<file path="src/rtl/mod_const_mul_seq_if.sv">
// Operand/result valid-ready channels for mod_const_mul_seq.
// out_err exists only when MODCALC_ERR_EN is defined.
interface mod_const_mul_seq_if #(
    parameter int W = 6,
    parameter int M = 47
);
    localparam int MW = $clog2(M);

    logic          in_valid;
    logic          in_ready;
    logic [W-1:0]  in_x;
    logic          out_valid;
    logic          out_ready;
    logic [MW-1:0] out_z;
`ifdef MODCALC_ERR_EN
    logic          out_err;

    modport master (
        output in_valid, in_x, out_ready,
        input  in_ready, out_valid, out_z, out_err
    );
    modport slave (
        input  in_valid, in_x, out_ready,
        output in_ready, out_valid, out_z, out_err
    );
`else
    modport master (
        output in_valid, in_x, out_ready,
        input  in_ready, out_valid, out_z
    );
    modport slave (
        input  in_valid, in_x, out_ready,
        output in_ready, out_valid, out_z
    );
`endif
endinterface

</file>
<file path="src/rtl/mod_const_mul_seq.sv">
// Sequential z = (x*K) mod M, MSB-first shift-add, one operand bit per cycle.
// Optional MODCALC_ERR_EN adds out_err flagging non-canonical operands (x >= M).
module mod_const_mul_seq #(
    parameter int W = 6,
    parameter int M = 47,
    parameter int K = 77
) (
    input  logic               clk,
    input  logic               rst_n,
    mod_const_mul_seq_if.slave bus
);
    // state | meaning
    // IDLE  | ready for an operand
    // RUN   | one Horner step per cycle, MSB first
    // DONE  | result held until downstream accepts it
    localparam int MW = $clog2(M);
    localparam int KR = K % M;
    localparam int CW = (W > 1) ? $clog2(W) : 1;
    localparam logic [MW:0]   M_V     = (MW + 1)'(M);
    localparam logic [MW:0]   KR_V    = (MW + 1)'(KR);
    localparam logic [CW-1:0] CNT_TOP = CW'(W - 1);

    typedef enum logic [1:0] {IDLE, RUN, DONE} state_t;

    state_t        state;
    logic [W-1:0]  x_sr;
    logic [CW-1:0] cnt;
    logic [MW:0]   acc;
    logic [MW-1:0] z_reg;
    logic [MW:0]   t_dbl, t_red, t_add, t_next;

    // acc < M keeps every intermediate below 2M, so MW+1 bits never overflow.
    always_comb begin
        t_dbl  = acc << 1;
        t_red  = (t_dbl >= M_V) ? t_dbl - M_V : t_dbl;
        t_add  = t_red + KR_V;
        t_next = t_red;
        if (x_sr[W-1]) begin
            t_next = (t_add >= M_V) ? t_add - M_V : t_add;
        end
    end

`ifdef MODCALC_ERR_EN
    localparam int XW = (W > MW + 1) ? W : MW + 1;
    logic err_flag;
    logic err_out;

    always_ff @(posedge clk or negedge rst_n) begin
        if (!rst_n) begin
            err_flag <= 1'b0;
            err_out  <= 1'b0;
        end else begin
            if (state == IDLE && bus.in_valid) begin
                err_flag <= (XW'(bus.in_x) >= XW'(M));
            end
            if (state == RUN && cnt == '0) begin
                err_out <= err_flag;
            end else if (state == DONE && bus.out_ready) begin
                err_out <= 1'b0;
            end
        end
    end

    assign bus.out_err = err_out;
`endif

    always_ff @(posedge clk or negedge rst_n) begin
        if (!rst_n) begin
            state <= IDLE;
            x_sr  <= '0;
            cnt   <= '0;
            acc   <= '0;
            z_reg <= '0;
        end else begin
            case (state)
                IDLE: begin
                    if (bus.in_valid) begin
                        x_sr  <= bus.in_x;
                        acc   <= '0;
                        cnt   <= CNT_TOP;
                        state <= RUN;
                    end
                end
                RUN: begin
                    x_sr <= x_sr << 1;
                    acc  <= t_next;
                    if (cnt == '0) begin
                        z_reg <= t_next[MW-1:0];
                        state <= DONE;
                    end else begin
                        cnt <= cnt - 1'b1;
                    end
                end
                DONE: begin
                    if (bus.out_ready) begin
                        state <= IDLE;
                    end
                end
                default: state <= IDLE;
            endcase
        end
    end

    assign bus.in_ready  = (state == IDLE);
    assign bus.out_valid = (state == DONE);
    assign bus.out_z     = z_reg;
endmodule

</file>
<file path="src/flat_wrapper.sv">
// flat-port wrapper written by rule: the top's interface ports become plain ports
module mod_const_mul_seq_flat 
#(
    parameter int W = 6,
    parameter int M = 47,
    parameter int K = 77
)
  (clk, rst_n, bus_in_valid, bus_in_x, bus_out_ready, bus_in_ready, bus_out_valid, bus_out_z);
  mod_const_mul_seq_if #(.W(W), .M(M)) bus_i ();
  input  logic clk;
  input  logic rst_n;
  input wire logic [$bits(bus_i.in_valid)-1:0] bus_in_valid;
  input wire logic [$bits(bus_i.in_x)-1:0] bus_in_x;
  input wire logic [$bits(bus_i.out_ready)-1:0] bus_out_ready;
  output wire logic [$bits(bus_i.in_ready)-1:0] bus_in_ready;
  output wire logic [$bits(bus_i.out_valid)-1:0] bus_out_valid;
  output wire logic [$bits(bus_i.out_z)-1:0] bus_out_z;
  assign bus_i.in_valid = bus_in_valid;
  assign bus_i.in_x = bus_in_x;
  assign bus_i.out_ready = bus_out_ready;
  assign bus_in_ready = bus_i.in_ready;
  assign bus_out_valid = bus_i.out_valid;
  assign bus_out_z = bus_i.out_z;
  mod_const_mul_seq #(.W(W), .M(M), .K(K)) u_core (.clk(clk), .rst_n(rst_n), .bus(bus_i));
endmodule
</file>
<file path="config.mk">
export PLATFORM = asap7
export DESIGN_NAME = mod_const_mul_seq_flat
export DESIGN_NICKNAME = d
export VERILOG_FILES = /design/src/rtl/mod_const_mul_seq_if.sv /design/src/rtl/mod_const_mul_seq.sv /design/src/flat_wrapper.sv
export SDC_FILE = /design/constraint.sdc
export NUM_CORES = 1
export LEC_CHECK = 0
export ABC_CLOCK_PERIOD_IN_PS = 370
export CAP_MARGIN = 10
export CORE_ASPECT_RATIO = 1.25
export CORE_MARGIN = 1
export CORE_UTILIZATION = 50
export CORNER = TC
export DETAILED_ROUTE_END_ITERATION = 7
export DONT_BUFFER_PORTS = 1
export GPL_ROUTABILITY_DRIVEN = 0
export PLACE_DENSITY = 0.68
export SYNTH_ARGS = -nofsm -noshare
export SYNTH_HDL_FRONTEND = slang
export SYNTH_SLANG_ARGS = --single-unit
</file>
<file path="constraint.sdc">
# times in ps, capacitances in fF
create_clock -name clk -period 370 [get_ports clk]
set_clock_uncertainty 10 [all_clocks]
set_input_delay 37 -clock clk [delete_from_list [all_inputs] [get_ports clk]]
set_output_delay 37 -clock clk [all_outputs]
set_load 5 [all_outputs]
</file>
==> results.ini, run 1 <==
[status]
outcome = finished, final reports clean

[setup_path]
crit_type = reg -> reg
worst_setup_path_end_kind = flop
startpoint_type = flop
timing.rr.start = u_core.state[0]
arrival_ps = 322
r2r_cells = 4
path_max_fanout = 12
required_ps = 395
worstReg2RegEnd = u_core.bus.out_z[4]
r2r_slack_ps = 73

[global_route]
grtUsageTotal_pct = 6.53
grt_pass1_wl_um = 578
grt_overflow = 0
grt_max_degree = 24
grt_pass1_vias = 1297

[sta]
hold_viol_final = 0
tightest_slew_ps = 111
rsz0062_at_grt = no
finalSetupViolCount = 0
tns_ps = 0
slew_headroom_pct = 65.4
slew_viol_final = 0
fin_crit_ps = 297
max_freq_mhz = 3370
whs_ps = 0.410
final.period_utilization_pct = 80.2

[placed_design]
dpl.hpwl_um = 262
place.port_buffers = 0

[routing]
viasPerCell = 6.14
vias = 1364
wl_m3_um = 197
routed_wirelength_um = 357
wl_m2_um = 119
drt-initial-drc-count = 21
top_layer = M5
drt_first_pass_iters = 2
wl_m4_um = 26
wl_per_cell_um = 1.61
ant_nets = 0
drc = 0

[final_layout]
final_core_util_pct = 60.0
diodes = 0
multi_input_area_um2 = 9.16
mostFrequentLayoutCells = DFFASRHQNx1, TIEHIx1, INVx1, BUFx2, AO21x1
fill_cells = 222
final_nets = 183
drive_above_1_share_pct = 29.1
seqCellArea_um2 = 8.72
areaGrowthSynthToFinish_pct = 13.5

[synth]
ys_seq_elements = 23
synth_area_um2 = 20.0
syn-mean-instance-area_um2 = 0.140
postSynthCellCount = 143
ys_seq_area_share_pct = 43.5
yosysUniqueCellTypes = 29
yosysWarnings = 1

[worst_hold_path]
hp-class = in -> async

[power]
irDropWorstVdd_mv = 8.11
leakagePower_nw = 13.1
p_per_area_nw_per_um2 = 21700

[clock_network]
insertion_delay_ps = 49
cts_tree = done
htree_num_levels = 1
cts_buffers = 3
clock_sinks = 23
path_clk_slew_ps = 40
ctsLongestPathBuffers = 2
cts_resized = 0
root_buffer = BUFx2

[flow_run]
cap_viol_max_count = 0

[die]
core_area_um2 = 37.9
die_width_um = 7.66
fp.dieH_um = 9.08
num_io_pins = 18
start_util_pct = 52.9
die_area_um2 = 69.6
num_rows = 25

flip-flops by register name (all words and copies together) (netlist names):
register	cells
u_core.state	2
u_core.acc	6
u_core.cnt	3
u_core.x_sr	6
u_core.bus.out_z	6
cell families after synthesis:
| logic type | after synthesis | share of synthesized area [%] |
|---|---|---|
| other cells | 1 | 0.218 |
| simple gates | 38 | 17.5 |
| xor+xnor | 5 | 4.00 |
| compound gates | 43 | 24.2 |
| flops | 23 | 43.5 |
| buf+inv | 33 | 10.6 |
cell usage after synthesis (all sizes together):
master	n	share of area, %
AND2	6	2.6
AND3	6	2.7
AND4	3	1.5
AO21	10	4.4
AO32	4	2.4
AOI21	7	4.1
BUF	9	5.1
DFFASRHQN	23	43
INV	24	5.5
NAND2	4	1.7
NAND3	1	0.80
NOR2	9	3.9
OA21	7	3.6
OA211	8	4.7
OA31	1	1.1
OA33	1	0.73
OAI21	2	1.2
OAI22	3	2.2
OR3	6	2.6
OR4	3	1.5
TIEHI	1	0.22
XNOR2	4	3.2
XOR2	1	0.80
worst max-delay path by stage:
| stage | cells after the start | start | slack, ps | to |
|---|---|---|---|---|
| finish | 4 | u_core.state[0] | 73 | u_core.bus.out_z[4] |
| global route | 4 | u_core.state[0] | 63 | u_core.bus.out_z[4] |
| CTS | 4 | u_core.state[0] | 74 | u_core.bus.out_z[4] |
| detailed placement | 4 | u_core.state[0] | 73 | u_core.bus.out_z[4] |
| global placement | 4 | u_core.state[0] | 80 | u_core.bus.out_z[4] |
| floorplan | 4 | u_core.acc[1] | 138 | u_core.bus.out_z[0] |
cell type report:
type | instances | area share [%]
Timing Repair Buffer | 12 | 3.91
Tap cell | 50 | 6.41
Sequential cell | 23 | 38.3
Multi-Input combinational cell | 86 | 40.2
Clock buffer | 4 | 1.86
Tie cell | 23 | 4.42
Inverter | 24 | 4.87
worst max-delay path, cell delays in order (launching register included):
cell and delay [ps]:
DFFASRHQNx1 98, INVx2 34, AND4x1 61, OA211x2 64, AOI21x1 13
power by group:
group          switching (W)  leakage [nW]  total (W)  internal [W]
registers          0.0000476          3.89   0.000170      0.000122
clock network      0.0000222         0.512  0.0000419     0.0000197
logic               0.000147          8.68   0.000283      0.000136
through the flow:
stage,instance area (µm²),power (W),worst slack (ps),instances
after floorplan,21.0,0.000444,138,165
after global placement,21.5,0.000448,80.0,207
after detailed placement,21.5,0.000452,73.3,207
after CTS,22.7,0.000496,73.9,221
after global routing,22.8,0.000514,62.5,222
final,22.8,0.000495,73.4,222
repair_timing:
action | CTS | global route
hold buffers | 10 | 1
setup buffers | 0 | 0
hold endpoints to repair | 30 | 1
layer usage:
| metal | global-route usage [%] | vias up |
|---|---|---|
| M7 | 0 | - |
| M6 | 0 | 0 |
| M5 | 2.23 | 0 |
| M4 | 1.79 | 17 |
| M3 | 14.8 | 73 |
| M2 | 12.7 | 754 |
| M1 | - | 520 |
Power figures use the tool's default switching activity.
==> run 2: changes to the inputs <==
- ABC_AREA: default -> 1
- ABC_CLOCK_PERIOD_IN_PS: 370 -> 242
- PLACE_DENSITY: 0.68 -> 0.7
- clock period: 370 -> 242 ps (I/O delays scaled with it)
==> run 2 against run 1 <==
Compared with the run above:
- hold slack better by 5.1 ps
- register-to-register slack got worse by 64 ps
- final cell count grew 7.2%
- die area fell by 6.9%
- global-route usage is 0.12 points higher
- count of clock-buffer cells in the layout unchanged
- sequential cell count did not move
- power grew 55%
- synthesized cell count decreased by 8.4%
- worst setup slack got worse by 64 ps
- critical endpoint is now u_core.acc[5]
==> results.ini, run 2 <==
[global_route]
use_m4_pct = 2.16
grt_busiest_layer = M2
grt.m2_usage_pct = 14.1
grt_pass1_wl_um = 544
grtUsageTotal_pct = 6.65
grt_pass1_vias = 1282
use_m3_pct = 13.6
grt_max_degree = 24
grt_overflow = 0

[routing]
drt_first_pass_iters = 3
routed_wirelength_um = 331
viasPerCell = 5.50
drc = 0
vias = 1308
wl_per_cell_um = 1.39
ant_nets = 0
drt-initial-drc-count = 50

[setup_path]
r2r_cells = 7
path_max_fanout = 3
crit_type = reg -> reg
arrival_ps = 252
startpoint_type = flop
worst_setup_path_end_kind = flop
required_ps = 261

[sta]
finalSetupViolCount = 0
max_freq_mhz = 4290
setup_ws_ps = 9.15
final.period_utilization_pct = 96.2
whs_ps = 5.52
slew_headroom_pct = 69.6
slew_viol_final = 0
hold_viol_final = 0
tightest_slew_ps = 97.4
fin_crit_ps = 233

[clock_network]
insertion_delay_ps = 48
cts_tree = done
path_clk_slew_ps = 38
htree_num_levels = 1
clock_sinks = 23
cts_buffers = 3
root_buffer = BUFx2
ctsLongestPathBuffers = 2

[power]
irDropWorstVdd_mv = 11.5
p_per_area_nw_per_um2 = 32600
leakagePower_nw = 14.9
finalPower_w = 0.000765

[synth]
postSynthCellCount = 131
synth_top_cell_area_share_pct = 47.8
synthTopCellsByArea = DFFASRHQNx1, AO21x1, OAI21x1
yosys.area.top_type = DFFASRHQNx1
ys_seq_elements = 23
ys_seq_area_share_pct = 47.8
synth_area_um2 = 18.2
yosys-top-cells-count = DFFASRHQNx1, INVx1, AO21x1
yosysWarnings = 1
yosysUniqueCellTypes = 24
async_reset_ff_share_pct = 100
syn-mean-instance-area_um2 = 0.139
synth_ff_type = DFFASRHQNx1

[die]
start_util_pct = 52.7
num_io_pins = 18
core_area_um2 = 34.6
die_width_um = 7.40
die_area_um2 = 64.8
fp.dieH_um = 8.75
num_rows = 24

[worst_hold_path]
hp-class = in -> reg
worstHoldPathCells = 3

[flow_run]
cap_viol_max_count = 0

[placed_design]
place.port_buffers = 0
dp.cells = 210
dpl.hpwl_um = 237
dp_slack_ps = 12.6

[final_layout]
areaGrowthSynthToFinish_pct = 28.9
drive_above_1_share_pct = 33.2
final_core_util_pct = 67.8
final_common_cell = BUFx2
final_nets = 201
mostFrequentLayoutCells = BUFx2, INVx1, DFFASRHQNx1, TIEHIx1, AO21x1
fin_cells = 238
diodes = 0

[status]
outcome = finished, final reports clean

## run 2: changes by cell type after synthesis, moves of 4 or more
cell / change
OAI21x1: +8
AO21x1: +7
OA211x2: -7
OR3x1: -6
AND2x2: -4
XNOR2x2: -4
## run 2: where the power goes
group | internal (W) | total [W] | switching (W)
combinational | 0.000225 | 0.000505 | 0.000280
clock | 0.0000169 | 0.0000496 | 0.0000326
sequential | 0.000182 | 0.000210 | 0.0000283
## run 2: metal layers
metal | vias to the layer above | routed length (µm)
M7 | - | 0
M6 | 0 | 0
M5 | 0 | 14
M4 | 13 | 28
M3 | 64 | 177
M2 | 711 | 111
M1 | 520 | -
## run 2: cell families (layout without fill, tap and decap cells)
kind of cell	count (synthesis)	count (layout)	share of synthesized area, %
AO/OA/AOI/OAI	49	49	28.5
flip-flops	23	23	47.8
buffers and inverters	30	67	8.55
other	1	23	0.240
XOR/XNOR	2	2	1.76
AND/OR/NAND/NOR	26	26	13.1
## run 2: worst max-delay path, stage by stage (launching register included)
cell and delay, ps:
DFFASRHQNx1 70, NAND2x1 26, NOR2x1 24, AOI21x1 24
NAND2x1 14, OAI21x1 16, AOI21x1 15, OAI21x1 15
## run 2: final timing paths
path / slack [ps] / from / end
max in group asynchronous: 190 / rst_n / u_core.bus.out_z[2]
worst max register to register: 9 / u_core.acc[1] / u_core.acc[5]
worst max-delay path: 9 / u_core.acc[1] / u_core.acc[5]
worst min register to register: 47 / u_core.bus.out_z[0] / u_core.bus.out_z[0]
worst min-delay path: 6 / bus_in_valid / u_core.cnt[2]
min in group asynchronous: 7 / rst_n / u_core.state[1]
## run 2: cell type report
type,count,area (µm²)
clock buffers,4,0.292
flip-flops and latches,23,8.72
tie cells,23,1.01
repair buffers,36,2.90
inverters,27,1.25
multi-input cells,77,7.93
fillers,195,11.1
well taps,48,1.40
## run 2: through the flow
stage                     cell area [µm²]  setup TNS [ps]
after detailed placement             21.3               0
after global routing                 23.5          -0.366
after floorplan                      19.2               0
after CTS                            23.2               0
after global placement               21.3               0
final                                23.5               0
## run 2: repair_timing
item                                    CTS  global route
hold buffers                             21             0
setup buffers                             0             3
endpoints found under the setup margin    0             7
gates resized for setup                   0             2
endpoints found under the hold margin    38             0
